The PDK used here is ASAP7 with modified .lib files: the timing, capacitance and power values were changed, while the .lef, .gds and wire RC files are unchanged. All results below are for the modified .lib, and differ from what the original PDK gives.

`src/rtl/trng_pkg.sv`:
```
// Shared definitions for the TRNG core: FSM encoding, parameter defaults and
// the width of the repetition-count run counter.
package trng_pkg;

  typedef enum logic [1:0] {
    ST_IDLE    = 2'd0,
    ST_COLLECT = 2'd1,
    ST_FAIL    = 2'd2
  } trng_state_e;

  localparam int unsigned DEF_WIDTH     = 8;
  localparam int unsigned DEF_LANES     = 4;
  localparam int unsigned DEF_REP_LIMIT = 32;

  // Wide enough for any REP_LIMIT up to 255.
  localparam int unsigned RUN_BITS = 8;

endpackage

```
`src/rtl/trng_health.sv`:
```
// Repetition-count health test: trips when REP_LIMIT consecutive identical
// samples are seen. A run counter of zero means no previous sample exists yet.
module trng_health
  import trng_pkg::*;
#(
  parameter int unsigned REP_LIMIT = DEF_REP_LIMIT
) (
  input  logic clk,
  input  logic rst,
  input  logic sample,
  input  logic sample_en,
  output logic trip
);

  logic [RUN_BITS-1:0] run;
  logic [RUN_BITS-1:0] run_next;
  logic                prev;

  always_comb begin
    run_next = run;
    if (run == '0 || sample != prev) begin
      run_next = RUN_BITS'(1);
    end else if (run != '1) begin
      run_next = run + RUN_BITS'(1);
    end
  end

  assign trip = sample_en && (run_next >= RUN_BITS'(REP_LIMIT));

  always_ff @(posedge clk) begin
    if (rst) begin
      run  <= '0;
      prev <= 1'b0;
    end else if (sample_en) begin
      run  <= run_next;
      prev <= sample;
    end
  end

endmodule

```
`src/rtl/trng_core.sv`:
```
// TRNG core: synchronised oscillator lanes folded by XOR, von Neumann debiased
// into a word accumulator, with a valid/ready output and a sticky health trip.
//
//   state      | meaning
//   -----------+-----------------------------------------------------------
//   ST_IDLE    | not collecting; accumulator and count retained
//   ST_COLLECT | one folded sample per cycle, pairs debiased into the word
//   ST_FAIL    | health test tripped; outputs forced quiet until rst
module trng_core
  import trng_pkg::*;
#(
  parameter int unsigned WIDTH     = DEF_WIDTH,
  parameter int unsigned LANES     = DEF_LANES,
  parameter int unsigned REP_LIMIT = DEF_REP_LIMIT
) (
  input  logic             clk,
  input  logic             rst,
  input  logic             enabled,
  input  logic [LANES-1:0] entropy_in,
  input  logic             ready,
  output logic [WIDTH-1:0] number,
  output logic             valid,
  output logic             health_fail
);

  localparam int unsigned CNT_BITS = $clog2(WIDTH + 1);

  trng_state_e         state;
  trng_state_e         state_next;
  logic [LANES-1:0]    sync1;
  logic [LANES-1:0]    sync2;
  logic                f;
  logic                phase;
  logic                first_bit;
  logic                trip;
  logic                health_clr;
  logic                collecting;
  logic                yield;
  logic                full;
  logic                load;
  logic                accept;
  logic [WIDTH-1:0]    acc;
  logic [WIDTH-1:0]    number_q;
  logic [CNT_BITS-1:0] count;

  assign f          = ^sync2;
  assign collecting = (state == ST_COLLECT) && !trip;
  assign yield      = collecting && phase && (first_bit != f);
  assign full       = (count == CNT_BITS'(WIDTH));
  // A full word may transfer out of IDLE as well; only FAIL (or its entry) blocks it.
  assign load       = full && (!valid || ready) && (state != ST_FAIL) && !trip;
  assign accept     = yield && (!full || load);
  assign health_clr = rst || (state == ST_IDLE);

  trng_health #(
    .REP_LIMIT(REP_LIMIT)
  ) u_health (
    .clk      (clk),
    .rst      (health_clr),
    .sample   (f),
    .sample_en(state == ST_COLLECT),
    .trip     (trip)
  );

  always_ff @(posedge clk) begin
    if (rst) begin
      state <= ST_IDLE;
    end else begin
      state <= state_next;
    end
  end

  always_comb begin
    state_next = state;
    case (state)
      ST_IDLE: begin
        if (enabled) state_next = ST_COLLECT;
      end
      ST_COLLECT: begin
        if (trip)          state_next = ST_FAIL;
        else if (!enabled) state_next = ST_IDLE;
      end
      ST_FAIL: state_next = ST_FAIL;
      default: state_next = ST_IDLE;
    endcase
  end

  always_ff @(posedge clk) begin
    if (rst) begin
      sync1     <= '0;
      sync2     <= '0;
      phase     <= 1'b0;
      first_bit <= 1'b0;
      acc       <= '0;
      count     <= '0;
      number_q  <= '0;
      valid     <= 1'b0;
    end else begin
      sync1 <= entropy_in;
      sync2 <= sync1;

      if (collecting) begin
        phase <= ~phase;
        if (!phase) first_bit <= f;
      end else begin
        phase <= 1'b0;
      end

      if (load) begin
        number_q <= acc;
        count    <= accept ? CNT_BITS'(1) : '0;
      end else if (accept) begin
        count <= count + CNT_BITS'(1);
      end

      // The debiased bit of a (0,1)/(1,0) pair equals its first sample.
      if (accept) acc <= {acc[WIDTH-2:0], first_bit};

      if (trip || state == ST_FAIL) valid <= 1'b0;
      else if (load)                valid <= 1'b1;
      else if (ready)               valid <= 1'b0;
    end
  end

  assign number      = (state == ST_FAIL) ? '0 : number_q;
  assign health_fail = (state == ST_FAIL);

endmodule
```
`config.mk`:
```
export PLATFORM = asap7
export DESIGN_NAME = trng_core
export DESIGN_NICKNAME = d
export VERILOG_FILES = /design/src/rtl/trng_pkg.sv /design/src/rtl/trng_health.sv /design/src/rtl/trng_core.sv
export SDC_FILE = /design/constraint.sdc
export NUM_CORES = 1
export LEC_CHECK = 0
export BUFFER_PORTS_ARGS = -buffer_cell BUFx2_ASAP7_75t_R
export CORE_ASPECT_RATIO = 1.25
export CORE_UTILIZATION = 50
export CORNER = TC
export DETAILED_ROUTE_END_ITERATION = 10
export MAX_ROUTING_LAYER = M5
export PLACE_DENSITY = 0.83
export SLEW_MARGIN = 20
export SYNTH_ARGS = -nofsm -noshare
export SYNTH_HDL_FRONTEND = slang
export SYNTH_HIERARCHICAL = 1
export SYNTH_MINIMUM_KEEP_SIZE = 0
export SYNTH_SLANG_ARGS = --single-unit
export TC_NLDM_LIB_FILES = /design/modified/asap7sc7p5t_AO_RVT_TT_nldm_211120.lib /design/modified/asap7sc7p5t_INVBUF_RVT_TT_nldm_220122.lib /design/modified/asap7sc7p5t_OA_RVT_TT_nldm_211120.lib /design/modified/asap7sc7p5t_SIMPLE_RVT_TT_nldm_211120.lib /design/modified/asap7sc7p5t_SEQ_RVT_TT_nldm_220123.lib
```
`constraint.sdc`:
```
# times in ps, capacitances in fF
create_clock -name clk -period 560 [get_ports clk]
set_clock_uncertainty 5 [all_clocks]
set_input_delay 28 -clock clk [delete_from_list [all_inputs] [get_ports clk]]
set_output_delay 28 -clock clk [all_outputs]
set_load 1 [all_outputs]
```
`asap7_excerpts/config.mk`:
```
# From asap7/config.mk (excerpt)
# A value set with ?= is a default, which the design's own settings replace.
export DONT_USE_CELLS          = *x1p*_ASAP7* *xp*_ASAP7*
export DONT_USE_CELLS          += SDF* ICG*
export IO_PLACER_H             ?= M4
export IO_PLACER_V             ?= M5
export PLACE_DENSITY ?= 0.60
export MIN_ROUTING_LAYER       ?= M2
export MIN_CLK_ROUTING_LAYER   ?= M4
export MAX_ROUTING_LAYER       ?= M7
```
`asap7_excerpts/tech.lef`:
```
# From asap7/lef/asap7_tech_1x_201209.lef (excerpt)
LAYER M2
  TYPE ROUTING ;
  DIRECTION HORIZONTAL ;
  WIDTH 0.018 ;
  PITCH 0.045 0.036 ;
END M2
LAYER M3
  TYPE ROUTING ;
  DIRECTION VERTICAL ;
  PITCH 0.036 ;
  WIDTH 0.018 ;
END M3
LAYER M4
  TYPE ROUTING ;
  DIRECTION HORIZONTAL ;
  PITCH 0.048 ;
  WIDTH 0.024 ;
END M4
LAYER M5
  TYPE ROUTING ;
  DIRECTION VERTICAL ;
  PITCH 0.048 ;
  WIDTH 0.024 ;
END M5
LAYER M6
  TYPE ROUTING ;
  DIRECTION HORIZONTAL ;
  PITCH 0.064 ;
  WIDTH 0.032 ;
END M6
LAYER M7
  TYPE ROUTING ;
  DIRECTION VERTICAL ;
  PITCH 0.064 ;
  WIDTH 0.032 ;
  TYPE ROUTING ;
  DIRECTION VERTICAL ;
END M7
# From asap7/lef/asap7sc7p5t_28_R_1x_220121a.lef (excerpt)
SITE asap7sc7p5t
  CLASS CORE ;
  SIZE 0.054 BY 0.270 ;
END asap7sc7p5t
```
`asap7_excerpts/setRC.tcl`:
```
# From asap7/setRC.tcl (excerpt)
# Resistance in kohm and capacitance in fF, per um of wire. Final timing uses extracted values instead.
set_layer_rc -layer M2 -resistance 4.62311E-02 -capacitance 1.84542E-01
set_layer_rc -layer M3 -resistance 3.63251E-02 -capacitance 1.53955E-01
set_layer_rc -layer M4 -resistance 2.03083E-02 -capacitance 1.89434E-01
set_layer_rc -layer M5 -resistance 1.93005E-02 -capacitance 1.71593E-01
set_layer_rc -layer M6 -resistance 1.18619E-02 -capacitance 1.76146E-01
set_layer_rc -layer M7 -resistance 1.25311E-02 -capacitance 1.47030E-01
set_wire_rc -signal -resistance 3.23151E-02 -capacitance 1.73323E-01
set_wire_rc -clock -resistance 5.13971E-02 -capacitance 1.44549E-01
```
`asap7_excerpts/modified/cells.lib`:
```
/* modified .lib: these are not the original PDK's values */
/* An excerpt, not the whole library; the values are the modified ones that the flow read. It holds,
   for a selection of cell families, the type with the most total area after synthesis (run 1). Some
   cells of the worst setup path after synthesis (run 1) are included. Some of that path's arcs have
   their delay table, with only the index points near the path's slews and loads. Where several
   tables fit an arc's edges, the slowest sets its delay; tables that set no delay on this path are
   left out. The other tables are samples, cut to their first index points. Units and nominal
   conditions, the same in each file, are given once. Other cells, attributes and tables are
   omitted. */
/* /design/modified/asap7sc7p5t_AO_RVT_TT_nldm_211120.lib (modified) */
library (asap7sc7p5t_AO_RVT_TT_nldm_211120) {
  delay_model : table_lookup;
  capacitive_load_unit (1,ff);
  leakage_power_unit : "1pW";
  time_unit : "1ps";
  voltage_unit : "1V";
  nom_voltage : 0.7;
  lu_table_template (delay_template_7x7_x1) {
    variable_1 : input_net_transition;
    variable_2 : total_output_net_capacitance;
  }
  power_lut_template (power_template_7x7_x1) {
    variable_1 : input_transition_time;
    variable_2 : total_output_net_capacitance;
  }
  cell (AO31x2_ASAP7_75t_R) {
    area : 0.23328;
    pin (Y) {
      direction : output;
      function : "(A1 * A2 * A3) + (B)";
      timing () {
        related_pin : "A2";
        timing_sense : positive_unate;
        timing_type : combinational;
        cell_rise (delay_template_7x7_x1) {
          index_1 ("40, 80");
          index_2 ("1.44, 2.88, 5.76");
          values ( \
            "31.0855, 35.1623, 42.1926", \
            "37.4499, 41.5716, 48.6498" \
          );
        }
      }
    }
    pin (A1) {
      direction : input;
      capacitance : 1.17401;
      rise_capacitance : 1.16121;
      fall_capacitance : 1.17401;
    }
    pin (A2) {
      direction : input;
      capacitance : 1.0928;
      rise_capacitance : 1.0928;
      fall_capacitance : 1.09073;
    }
    pin (A3) {
      direction : input;
      capacitance : 1.08189;
      rise_capacitance : 1.08189;
      fall_capacitance : 1.07888;
    }
    pin (B) {
      direction : input;
      capacitance : 0.966482;
      rise_capacitance : 0.966482;
      fall_capacitance : 0.965179;
    }
  }
  cell (AOI211x1_ASAP7_75t_R) {
    area : 0.17496;
    leakage_power () {
      value : 62.9082;
    }
    pin (Y) {
      direction : output;
      function : "(!A1 * !B * !C) + (!A2 * !B * !C)";
      internal_power () {
        related_pin : "C";
        when : "(!A1 * !A2 * !B)";
        rise_power (power_template_7x7_x1) {
          index_1 ("5, 10");
          index_2 ("0.72, 1.44, 2.88");
          values ( \
            "0.232847, 0.235903, 0.238575", \
            "0.227152, 0.230101, 0.234556" \
          );
        }
      }
    }
    pin (A1) {
      direction : input;
      capacitance : 0.870633;
      rise_capacitance : 0.862163;
      fall_capacitance : 0.870633;
    }
    pin (A2) {
      direction : input;
      capacitance : 0.959361;
      rise_capacitance : 0.94263;
      fall_capacitance : 0.959361;
    }
    pin (B) {
      direction : input;
      capacitance : 0.933512;
      rise_capacitance : 0.918981;
      fall_capacitance : 0.933512;
    }
    pin (C) {
      direction : input;
      capacitance : 1.02204;
      rise_capacitance : 1.02204;
      fall_capacitance : 1.02132;
    }
  }
}
/* /design/modified/asap7sc7p5t_INVBUF_RVT_TT_nldm_220122.lib (modified) */
library (asap7sc7p5t_INVBUF_RVT_TT_nldm_211120) {
  lu_table_template (delay_template_7x7_x1) {
    variable_1 : input_net_transition;
    variable_2 : total_output_net_capacitance;
  }
  cell (BUFx2_ASAP7_75t_R) {
    area : 0.0729;
    pin (Y) {
      direction : output;
      function : "A";
      timing () {
        related_pin : "A";
        timing_sense : positive_unate;
        timing_type : combinational;
        cell_rise (delay_template_7x7_x1) {
          index_1 ("10, 20, 40");
          index_2 ("5.76, 11.52");
          values ( \
            "36.3276, 51.0572", \
            "40.3649, 55.0911", \
            "47.5173, 62.3064" \
          );
        }
      }
    }
    pin (A) {
      direction : input;
      capacitance : 0.438109;
      rise_capacitance : 0.438109;
      fall_capacitance : 0.438069;
    }
  }
  cell (BUFx6f_ASAP7_75t_R) {
    area : 0.1458;
    leakage_power () {
      value : 380.623;
    }
    pin (Y) {
      direction : output;
      function : "A";
    }
    pin (A) {
      direction : input;
      capacitance : 0.986353;
      rise_capacitance : 0.985386;
      fall_capacitance : 0.986353;
    }
  }
  cell (INVx1_ASAP7_75t_R) {
    area : 0.04374;
    leakage_power () {
      value : 52.182;
    }
    pin (Y) {
      direction : output;
      function : "!A";
      timing () {
        related_pin : "A";
        timing_sense : negative_unate;
        timing_type : combinational;
        cell_rise (delay_template_7x7_x1) {
          index_1 ("20, 40");
          index_2 ("0.72, 1.44, 2.88, 5.76");
          values ( \
            "20.8678, 27.4835, 38.0963, 58.4235", \
            "28.2418, 37.2575, 50.825, 71.9314" \
          );
        }
      }
    }
    pin (A) {
      direction : input;
      capacitance : 0.557935;
      rise_capacitance : 0.557935;
      fall_capacitance : 0.557682;
    }
  }
}
/* /design/modified/asap7sc7p5t_OA_RVT_TT_nldm_211120.lib (modified) */
library (asap7sc7p5t_OA_RVT_TT_nldm_211120) {
  lu_table_template (delay_template_7x7_x1) {
    variable_1 : input_net_transition;
    variable_2 : total_output_net_capacitance;
  }
  power_lut_template (power_template_7x7_x1) {
    variable_1 : input_transition_time;
    variable_2 : total_output_net_capacitance;
  }
  cell (OA211x2_ASAP7_75t_R) {
    area : 0.11664;
    leakage_power () {
      value : 112.497;
    }
    pin (Y) {
      direction : output;
      function : "(A1 * B * C) + (A2 * B * C)";
      internal_power () {
        related_pin : "C";
        when : "(!A1 * A2 * B)";
        rise_power (power_template_7x7_x1) {
          index_1 ("5, 10");
          index_2 ("1.44, 2.88");
          values ( \
            "0.239011, 0.246862", \
            "0.236507, 0.244535" \
          );
        }
      }
    }
    pin (A1) {
      direction : input;
      capacitance : 0.497854;
      rise_capacitance : 0.492785;
      fall_capacitance : 0.497854;
    }
    pin (A2) {
      direction : input;
      capacitance : 0.527246;
      rise_capacitance : 0.526984;
      fall_capacitance : 0.527246;
    }
    pin (B) {
      direction : input;
      capacitance : 0.401688;
      rise_capacitance : 0.401688;
      fall_capacitance : 0.3953;
    }
    pin (C) {
      direction : input;
      capacitance : 0.412543;
      rise_capacitance : 0.412543;
      fall_capacitance : 0.403773;
    }
  }
  cell (OA21x2_ASAP7_75t_R) {
    area : 0.10206;
    pin (Y) {
      direction : output;
      function : "(A1 * B) + (A2 * B)";
      timing () {
        related_pin : "B";
        timing_sense : positive_unate;
        timing_type : combinational;
        when : "(A1 * !A2)";
        cell_rise (delay_template_7x7_x1) {
          index_1 ("20, 40");
          index_2 ("1.44, 2.88");
          values ( \
            "35.3254, 40.4635", \
            "41.0133, 46.2139" \
          );
        }
      }
    }
    pin (A1) {
      direction : input;
      capacitance : 0.565778;
      rise_capacitance : 0.558088;
      fall_capacitance : 0.565778;
    }
    pin (A2) {
      direction : input;
      capacitance : 0.596589;
      rise_capacitance : 0.595602;
      fall_capacitance : 0.596589;
    }
    pin (B) {
      direction : input;
      capacitance : 0.584107;
      rise_capacitance : 0.584107;
      fall_capacitance : 0.576413;
    }
  }
}
/* /design/modified/asap7sc7p5t_SIMPLE_RVT_TT_nldm_211120.lib (modified) */
library (asap7sc7p5t_SIMPLE_RVT_TT_nldm_211120) {
  lu_table_template (delay_template_7x7_x1) {
    variable_1 : input_net_transition;
    variable_2 : total_output_net_capacitance;
  }
  cell (AND3x1_ASAP7_75t_R) {
    area : 0.08748;
    leakage_power () {
      value : 52.3952;
    }
    pin (Y) {
      direction : output;
      function : "(A * B * C)";
    }
    pin (A) {
      direction : input;
      capacitance : 0.507189;
      rise_capacitance : 0.506628;
      fall_capacitance : 0.507189;
    }
    pin (B) {
      direction : input;
      capacitance : 0.475593;
      rise_capacitance : 0.475593;
      fall_capacitance : 0.465347;
    }
    pin (C) {
      direction : input;
      capacitance : 0.474969;
      rise_capacitance : 0.474969;
      fall_capacitance : 0.463778;
    }
  }
  cell (AND3x2_ASAP7_75t_R) {
    area : 0.10206;
    pin (Y) {
      direction : output;
      function : "(A * B * C)";
      timing () {
        related_pin : "C";
        timing_sense : positive_unate;
        timing_type : combinational;
        cell_rise (delay_template_7x7_x1) {
          index_1 ("10, 20, 40");
          index_2 ("1.44, 2.88");
          values ( \
            "31.2379, 35.7223", \
            "33.1019, 37.5773", \
            "36.4726, 40.999" \
          );
        }
      }
    }
    pin (A) {
      direction : input;
      capacitance : 0.507794;
      rise_capacitance : 0.506683;
      fall_capacitance : 0.507794;
    }
    pin (B) {
      direction : input;
      capacitance : 0.473692;
      rise_capacitance : 0.473692;
      fall_capacitance : 0.463857;
    }
    pin (C) {
      direction : input;
      capacitance : 0.502338;
      rise_capacitance : 0.502338;
      fall_capacitance : 0.491805;
    }
  }
  cell (NAND2x1_ASAP7_75t_R) {
    area : 0.08748;
    leakage_power () {
      value : 45.6178;
    }
    pin (Y) {
      direction : output;
      function : "(!A) + (!B)";
      timing () {
        related_pin : "A";
        timing_sense : negative_unate;
        timing_type : combinational;
        cell_rise (delay_template_7x7_x1) {
          index_1 ("5, 10");
          index_2 ("0.72, 1.44, 2.88");
          values ( \
            "11.7261, 15.0757, 21.6088", \
            "13.6645, 17.124, 23.6353" \
          );
        }
      }
    }
    pin (A) {
      direction : input;
      capacitance : 0.81195;
      rise_capacitance : 0.81195;
      fall_capacitance : 0.782256;
    }
    pin (B) {
      direction : input;
      capacitance : 0.812071;
      rise_capacitance : 0.810851;
      fall_capacitance : 0.812071;
    }
  }
  cell (NOR2x1_ASAP7_75t_R) {
    area : 0.08748;
    leakage_power () {
      value : 80.4215;
    }
    pin (Y) {
      direction : output;
      function : "(!A * !B)";
      timing () {
        related_pin : "A";
        timing_sense : negative_unate;
        timing_type : combinational;
        cell_rise (delay_template_7x7_x1) {
          index_1 ("5, 10, 20");
          index_2 ("0.72, 1.44, 2.88");
          values ( \
            "17.4728, 22.7547, 33.1603", \
            "20.3035, 25.6272, 36.0868", \
            "24.7979, 30.7217, 41.2375" \
          );
        }
      }
    }
    pin (A) {
      direction : input;
      capacitance : 0.881197;
      rise_capacitance : 0.848094;
      fall_capacitance : 0.881197;
    }
    pin (B) {
      direction : input;
      capacitance : 0.895118;
      rise_capacitance : 0.895118;
      fall_capacitance : 0.892945;
    }
  }
  cell (OR4x1_ASAP7_75t_R) {
    area : 0.10206;
    leakage_power () {
      value : 54.1844;
    }
    pin (Y) {
      direction : output;
      function : "(A) + (B) + (C) + (D)";
      timing () {
        related_pin : "A";
        timing_sense : positive_unate;
        timing_type : combinational;
        cell_rise (delay_template_7x7_x1) {
          index_1 ("5, 10");
          index_2 ("0.72, 1.44");
          values ( \
            "18.7601, 23.0215", \
            "21.116, 25.3572" \
          );
        }
      }
    }
    pin (A) {
      direction : input;
      capacitance : 0.631946;
      rise_capacitance : 0.631946;
      fall_capacitance : 0.628048;
    }
    pin (B) {
      direction : input;
      capacitance : 0.584966;
      rise_capacitance : 0.573538;
      fall_capacitance : 0.584966;
    }
    pin (C) {
      direction : input;
      capacitance : 0.580644;
      rise_capacitance : 0.569251;
      fall_capacitance : 0.580644;
    }
    pin (D) {
      direction : input;
      capacitance : 0.601266;
      rise_capacitance : 0.58808;
      fall_capacitance : 0.601266;
    }
  }
  cell (XNOR2x1_ASAP7_75t_R) {
    area : 0.17496;
    leakage_power () {
      value : 167.291;
    }
    pin (Y) {
      direction : output;
      function : "(A * B) + (!A * !B)";
      timing () {
        related_pin : "A";
        timing_sense : positive_unate;
        timing_type : combinational;
        when : "B";
        cell_rise (delay_template_7x7_x1) {
          index_1 ("40, 80");
          index_2 ("0.72, 1.44");
          values ( \
            "42.8049, 46.0861", \
            "53.5578, 56.7793" \
          );
        }
      }
    }
    pin (A) {
      direction : input;
      capacitance : 1.3676;
      rise_capacitance : 1.33772;
      fall_capacitance : 1.3676;
    }
    pin (B) {
      direction : input;
      capacitance : 1.36472;
      rise_capacitance : 1.3549;
      fall_capacitance : 1.36472;
    }
  }
}
/* /design/modified/asap7sc7p5t_SEQ_RVT_TT_nldm_220123.lib (modified) */
library (asap7sc7p5t_SEQ_RVT_TT_nldm_220123) {
  lu_table_template (delay_template_7x7) {
    variable_1 : input_net_transition;
    variable_2 : total_output_net_capacitance;
  }
  power_lut_template (passive_power_template_7x1) {
    variable_1 : input_transition_time;
  }
  cell (DFFHQNx1_ASAP7_75t_R) {
    area : 0.2916;
    leakage_power () {
      value : 133.247;
    }
    pin (QN) {
      direction : output;
      function : "IQN";
      timing () {
        related_pin : "CLK";
        timing_sense : non_unate;
        timing_type : rising_edge;
        cell_rise (delay_template_7x7) {
          index_1 ("5, 10");
          index_2 ("0.72, 1.44, 2.88");
          values ( \
            "78.7678, 86.9543, 100.287", \
            "81.667, 89.8627, 103.199" \
          );
        }
      }
    }
    pin (CLK) {
      direction : input;
      capacitance : 0.389284;
      rise_capacitance : 0.389063;
      fall_capacitance : 0.389284;
      internal_power () {
        when : "(!D * !QN)";
        fall_power (passive_power_template_7x1) {
          index_1 ("5, 10, 20");
          values ( \
            "0.436116, 0.433508, 0.429025" \
          );
        }
      }
    }
    pin (D) {
      direction : input;
      capacitance : 0.458234;
      rise_capacitance : 0.458234;
      fall_capacitance : 0.455679;
    }
    ff (IQN,IQNN) {
      clocked_on : "CLK";
      next_state : "!D";
    }
  }
}
```
Results with the modified .lib:
* The excerpt's cells in the synthesized netlist (run 1)
Instances and area:
- DFFHQNx1 | number 42, area 12.247 um^2
- OA211x2 | number 14, area 1.633 um^2
- AOI211x1 | number 9, area 1.575 um^2
- NOR2x1 | number 16, area 1.400 um^2
- AND3x1 | number 13, area 1.137 um^2
- NAND2x1 | number 13, area 1.137 um^2
- INVx1 | number 22, area 0.962 um^2
- OR4x1 | number 6, area 0.612 um^2
- BUFx6f | number 4, area 0.583 um^2
- OA21x2 | number 5, area 0.510 um^2
- BUFx2 | number 6, area 0.437 um^2
- XNOR2x1 | number 2, area 0.350 um^2
- AO31x2 | number 1, area 0.233 um^2
- AND3x2 | number 1, area 0.102 um^2
- types not in the excerpt (24) | number 62, area 7.232 um^2
- all cells | number 216, area 30.151 um^2

* Slew, load and delay along the worst setup path after synthesis (run 1)
No wires, ideal clock.
Launch: path type reg-to-reg, launch clock arrival 0.0 ps
Arc by arc:
- DFFHQNx1 | arc CLK->QN, transitions rise->rise, input transition 0.0 ps, fanout 1, load capacitance 1.34 fF, arc delay 82.9 ps, output arrival 82.9 ps
- XNOR2x1 | arc A->Y, transitions rise->rise, input transition 40.0 ps, fanout 1, load capacitance 0.85 fF, arc delay 43.4 ps, output arrival 126.3 ps
- XNOR2x2 | arc B->Y, transitions rise->fall, input transition 34.7 ps, fanout 6, load capacitance 4.76 fF, arc delay 72.4 ps, output arrival 198.7 ps
- XNOR2x2 | arc A->Y, transitions fall->rise, input transition 34.3 ps, fanout 5, load capacitance 3.83 fF, arc delay 61.1 ps, output arrival 259.9 ps
- AO211x2 | arc B->Y, transitions rise->rise, input transition 34.5 ps, fanout 7, load capacitance 5.88 fF, arc delay 46.7 ps, output arrival 306.5 ps
- AOI21x1 | arc B->Y, transitions rise->fall, input transition 34.8 ps, fanout 6, load capacitance 3.85 fF, arc delay 26.6 ps, output arrival 333.1 ps
- INVx1 | arc A->Y, transitions fall->rise, input transition 35.8 ps, fanout 3, load capacitance 1.59 fF, arc delay 36.6 ps, output arrival 369.8 ps
- AND4x1 | arc D->Y, transitions rise->rise, input transition 42.2 ps, fanout 3, load capacitance 3.15 fF, arc delay 50.1 ps, output arrival 419.8 ps
- OA21x2 | arc B->Y, transitions rise->rise, input transition 38.2 ps, fanout 2, load capacitance 0.91 fF, arc delay 38.6 ps, output arrival 458.4 ps
- BUFx2 | arc A->Y, transitions rise->rise, input transition 14.8 ps, fanout 10, load capacitance 6.60 fF, arc delay 40.4 ps, output arrival 498.8 ps
- AO31x2 | arc A2->Y, transitions rise->rise, input transition 41.7 ps, fanout 1, load capacitance 0.50 fF, arc delay 28.7 ps, output arrival 527.5 ps
- AND3x2 | arc C->Y, transitions rise->rise, input transition 12.1 ps, fanout 1, load capacitance 0.46 fF, arc delay 28.6 ps, output arrival 556.1 ps
At the end point: arrival 556.1 ps, data required time 521.0 ps, slack -35.1 ps

Results with the modified .lib:
==> reports/qor.csv, run 1 <==
metric,value,unit
total CTS buffers,5,
Compound-Gate Fraction of Synth Area,0.2268,
Routed Wire Length,449,um
Die X,8.945,um
leakage power,21.25,nW
synthesized net count,224,
Adder-Cell Fraction of Synth Area,0,
Final #Nets,259,
CTS tree,built,
vias in the first global route,1904,
DP HPWL,328.8,um
Max-Cap Viols,0,
clk sinks,42,
Critical Path End Type,register,
yosys warns,33,
Initial Utilization,0.5212,
Critical Path AT,562,ps
Final ANT Viol Nets,0,
"Seq/Total Area, Yosys",0.4062,
"Cell Count, Final, Fillers Out",314,
worst hold path type,in2reg,
maximum vdd drop,0.8431,mV
critical path peak fanout,11,
Fmax,1915,MHz
FP Rows,31,
#FFs+latches synth,42,
"commonest cells after routing, fill and taps aside","42 x DFFHQNx1, 37 x BUFx2, 21 x INVx1",
GRT Residual Overflow,0,
Avg Inst Size Synth,0.1396,sq um
Slowest Stage Delay on Critical Path,105,ps
status,completed,
Worst-path clk slew,50,ps
Port Buffers,17,
Tcrit/Tclk final,0.9323,
min Tclk post-route,522.1,ps
WL/cell,1.430,um
H-tree depth,2,
Critical Path Most Common Cell,XNOR2x2,
fin. max-slew vios,0,
critical path class,reg2reg,
Post-Synthesis Cells,216,
core area,57.85,sq um
clk buf depth,2,
Least-Margin Pin Slew,204.1,ps
DRT iter0 DRCs,11,
Worst slew margin,0.3620,
total power,0.1206,mW
Setup Viol. Count Final,0,
# Post-CTS Setup Buffers,0,
num ports,18,
Root Buffer,BUFx2,
"delay-heaviest family, CP",XOR/XNOR gates,
vias per inst,6.051,
total track usage,0.08334,
"Core Util, Final",0.5915,
"Cell Area, Synth",30.15,sq um
die height,10.68,um
WP data required,599,ps
area share of and/or/nand/nor cells after synthesis,0.2495,
Yosys cell types,38,
"leading cell type in the layout, fill and taps excluded",DFFHQNx1,
synthesis-to-layout area growth,13.49,%
DIE AREA,95.54,sq um
slowest CP cell,DFFHQNx1,
crit-path cells,XNOR2x1 > XNOR2x2 > XNOR2x2 > AO211x2 > AOI21x1 > INVx2 > AND4x2 > OA21x2 > NAND2x2 > AOI211x1,
XOR/XNOR share of the synthesized area,0.02805,
final hold violations,0,
Clock Latency Late Sink,70,ps
PD cells,3525,nW/um^2
Min Hold Slack,5.654,ps
placed cells,291,
Antenna diodes,0,
drc violations,0,
DR vias,1900,
largest net degree at the start of global routing,20,
routability-driven placement congestion ratio,0.5506,
layout cell share with drive strength beyond 1,0.3929,
fillers,302,
largest family of logic cells by synthesized area,simple AND/OR/NAND/NOR gates,
DR pass1 iterations,2,
first-pass GRT wire length,791,um
RSZ-0062 raised after global routing,no,
CP startpoint kind,register,
CP Buf/Inv Count,1,
==> cells in the mapped netlist <==
| cell type | instances | area [sq um] |
|---|---|---|
| DFFHQNx1 | 42 | 12.25 |
| AO211x2 | 2 | 0.4666 |
| INVx1 | 22 | 0.9623 |
| BUFx6f | 4 | 0.5832 |
| AND4x1 | 3 | 0.3062 |
| BUFx12f | 1 | 0.2624 |
| OR2x6 | 1 | 0.1750 |
| OA21x2 | 5 | 0.5103 |
| OR4x1 | 6 | 0.6124 |
| AND3x2 | 1 | 0.1021 |
| OR5x1 | 1 | 0.1166 |
| INVx2 | 3 | 0.1750 |
| AND5x1 | 2 | 0.2333 |
| AND3x1 | 13 | 1.137 |
| NOR3x2 | 1 | 0.2916 |
| AND4x2 | 1 | 0.1166 |
| AOI21x1 | 8 | 0.9331 |
| AOI211x1 | 9 | 1.575 |
| NAND3x2 | 1 | 0.2916 |
| OR4x2 | 2 | 0.2333 |
| NAND2x1 | 13 | 1.137 |
| NOR2x1 | 16 | 1.400 |
| XNOR2x2 | 2 | 0.3208 |
| BUFx2 | 6 | 0.4374 |
| OAI21x1 | 2 | 0.2333 |
| BUFx3 | 1 | 0.08748 |
| AO31x2 | 1 | 0.2333 |
| AND2x2 | 10 | 0.8748 |
| XNOR2x1 | 2 | 0.3499 |
| NAND2x2 | 1 | 0.1458 |
| INVx3 | 1 | 0.07290 |
| OR2x2 | 2 | 0.1750 |
| AOI221x1 | 1 | 0.2041 |
| XOR2x1 | 1 | 0.1750 |
| BUFx4f | 1 | 0.1166 |
| AO21x1 | 12 | 1.050 |
| OR3x1 | 2 | 0.1750 |
| OA211x2 | 14 | 1.633 |
==> final cells by class <==
class                   count  area, sq um  area share
clock buffers               5       0.3645     0.01065
clock inverters             3       0.2333    0.006817
inverters                  26        1.225     0.03579
multi-input cells         135        15.22      0.4448
flip-flops and latches     42        12.25      0.3579
well taps                  62        1.808     0.05283
repair buffers             41        3.120     0.09118
==> stage by stage <==
| step | cell area (sq um) | setup TNS [ps] | worst slack, ps |
|---|---|---|---|
| final | 34.22 | 0 | 37.89 |
| after global routing | 34.22 | 0 | 25.64 |
| after CTS | 34.22 | 0 | 38.15 |
| after detailed placement | 32.53 | 0 | 42.34 |
| after global placement | 32.53 | 0 | 44.52 |
| after floorplan | 30.25 | -8.258 | -8.258 |
==> flip-flops by register name, summed over array words and instances, names as in the netlist <==
signal	count
acc	8
count	4
first_bit	1
number_q	8
phase	1
state	2
sync1	4
sync2	4
u_health/prev	1
u_health/run	8
valid	1
==> where the power goes <==
group          internal [mW]  switching (mW)  total (mW)  leakage [nW]
Sequential            0.0679         0.00102      0.0689          5.37
Combinational        0.00647         0.00835      0.0148          15.3
Clock                0.00965          0.0272      0.0369         0.578
==> per-layer routing <==
metal	track usage	wire, um	up-vias
M1	-	-	804
M2	0.1266	170	1015
M3	0.1395	241	60
M4	0.02110	20	21
M5	0.02220	17	0
M6	-	0	0
M7	-	0	-
==> tightest hold or removal path, delay by kind of cell <==
family | cells | cell delay [ps]
AO/OA/AOI/OAI | 1 | 18
buffers and inverters | 2 | 68
==> worst paths after layout <==
path / from / end / slack, ps / cells after the start
worst min register to register: sync1[1] / sync2[1] / 85 / 1
worst max-delay path: sync2[1] / acc[6] / 38 / 10
worst max register to register: sync2[1] / acc[6] / 38 / 10
worst min-delay path: rst / acc[0] / 6 / 3
==> cells by family (layout without fill, tap and decap cells) <==
group | count (synthesis) | after routing
flops | 42 | 42
xor+xnor | 5 | 5
compound gates | 54 | 54
simple gates | 76 | 76
buf+inv | 39 | 75
==> what timing repair did <==
action,in CTS,in global routing
resized for setup,0,0
endpoints found under the hold margin,13,0
hold buffers,15,0
setup endpoints to repair,0,0
Power figures use the tool's default switching activity.
==> inputs of run 2 (changes only) <==
CORE_UTILIZATION = 40   (was 50)
PLACE_DENSITY = 0.71   (was 0.83)
Results with the modified .lib:
==> reports/qor.csv, run 2 (synthesis gave the netlist of run 1 again) <==
metric,value,unit,change
status,completed,,
routability-driven placement congestion ratio,0.5510,,about the same
Reg2Reg Depth,10,,unchanged
synthesis-to-layout area growth,15.96,%,
fillers,372,,+23%
Critical Path AT,579,ps,+17 ps
H-tree depth,2,,unchanged
drc violations,0,,unchanged
first-pass GRT wire length,808,um,+2.1%
Clock Latency Late Sink,69,ps,about the same
leakage power,22.00,nW,+3.5%
biggest regs,"acc (8), number_q (8), u_health/run (8)",,
Final ANT Viol Nets,0,,unchanged
clk sinks,42,,unchanged
WL/cell,1.437,um,+0.46%
FP Rows,35,,+13%
critical path class,reg2reg,,
PD cells,3861,nW/um^2,+9.6%
DR vias,1954,,+2.8%
Die X,9.765,um,+9.2%
GRT Residual Overflow,0,,unchanged
"leading cell type in the layout, fill and taps excluded",DFFHQNx1,,
largest net degree at the start of global routing,20,,unchanged
FF/Latch Area,12.25,sq um,unchanged
Routed Wire Length,464,um,+3.3%
"Cell Count, Final, Fillers Out",323,,+2.9%
PostCTS Resize Cnt,0,,unchanged
total power,0.1350,mW,+12%
Fmax,1856,MHz,-3.1%
clk buf depth,2,,unchanged
num ports,18,,unchanged
critical path peak fanout,9,,-2
layout cell share with drive strength beyond 1,0.3953,,+0.002400
"commonest cells after routing, fill and taps aside","42 x DFFHQNx1, 37 x BUFx2, 21 x INVx1",,
Root Buffer,BUFx2,,
Critical Path Most Common Cell,XNOR2x2,,
Worst-path clk slew,48,ps,-2 ps
CTS tree,built,,
vias per inst,6.050,,about the same
CP startpoint kind,register,,
DR pass1 iterations,3,,+1
DIE AREA,114.3,sq um,+20%
maximum vdd drop,1.023,mV,+21%
Initial Utilization,0.4132,,-0.1080
footprint of the multi-input gates,15.22,sq um,unchanged
Setup Viol. Count Final,0,,unchanged
RSZ-0062 raised after global routing,no,,
min Tclk post-route,538.7,ps,+16.56 ps
Tcrit/Tclk final,0.9619,,+0.02958
worst hold path type,in2reg,,
final hold violations,0,,unchanged
Critical Path End Type,register,,
vias in the first global route,1988,,+4.4%
core area,72.97,sq um,+26%
CP Buf/Inv Count,1,,unchanged
fin. max-slew vios,0,,unchanged
total track usage,0.06921,,-0.01413
DP HPWL,326.5,um,-0.70%
WP data required,600,ps,about the same
placed cells,299,,+2.7%
slowest CP cell,DFFHQNx1,,
Max-Cap Viols,0,,unchanged
Slowest Stage Delay on Critical Path,106,ps,+2 ps
Antenna diodes,0,,unchanged
crit-path cells,XNOR2x1 > XNOR2x2 > XNOR2x2 > AO211x2 > AOI21x1 > INVx2 > AND4x2 > OA21x2 > NAND2x2 > AOI211x1,,
WHS Path Cells,3,,unchanged
Least-Margin Pin Slew,175.2,ps,-28.92 ps
number of cells on the critical path,10,,unchanged
Port Buffers,17,,unchanged
"delay-heaviest family, CP",XOR/XNOR gates,,
die height,11.71,um,+9.6%
DRT iter0 DRCs,34,,+23
Worst slew margin,0.4524,,+0.09037
Final #Nets,260,,+0.39%
total CTS buffers,5,,unchanged
## run 2: routing by layer
layer  GRT usage  part of all wire  up-vias  routed length (um)
M6             -                 0        0                   0
M4       0.01541             0.043       23                  20
M7             -                 0        -                   0
M2       0.09940              0.37     1065                 171
M1             -                 -      805                   -
M5       0.02299             0.047        0                  22
M3        0.1192              0.54       61                 250
## run 2: report_power, final
part           internal, mW  switching [mW]  total, mW
combinational       0.00658         0.00836     0.0150
clock                0.0244          0.0267     0.0512
sequential           0.0679         0.00101     0.0689
## run 2: timing repair
action                                 4_1_cts  5_1_grt
setup endpoints to repair                    0        1
endpoints found under the hold margin       13        0
hold buffers                                15        0
setup buffers                                0        1
## run 2: through the flow
stage | instance area [sq um] | setup slack [ps] | util | hold slack [ps] | setup TNS [ps]
6_report | 34.96 | 21.33 | 0.4791 | 7.273 | 0
2_1_floorplan | 30.25 | -8.258 | - | 23.52 | -8.258
3_3_place_gp | 32.76 | 27.92 | 0.4490 | 44.96 | 0
5_1_grt | 34.96 | 5.497 | 0.4791 | 7.883 | 0
3_5_place_dp | 32.76 | 21.76 | 0.4490 | 44.99 | 0
4_1_cts | 34.88 | 15.39 | 0.4779 | 8.168 | 0
## run 2: worst paths after layout
check | from | end | slack [ps]
setup / recovery | sync2[1] | acc[5] | 21
hold / removal | rst | acc[0] | 7
setup reg to reg | sync2[1] | acc[5] | 21
hold reg to reg | sync1[0] | sync2[0] | 84
## run 2: cell type report
type / count / share of cell area
multi-input combinational: 135 / 0.4354
sequential: 42 / 0.3503
timing repair buffer: 42 / 0.09174
clock buffer: 7 / 0.02627
tap: 70 / 0.05838
inverter: 26 / 0.03503
clock inverter: 1 / 0.002919
## run 2: tightest hold or removal path: cells and delay by family
family,cells,cell delay [ps]
compound gates,1,18
buf+inv,2,69
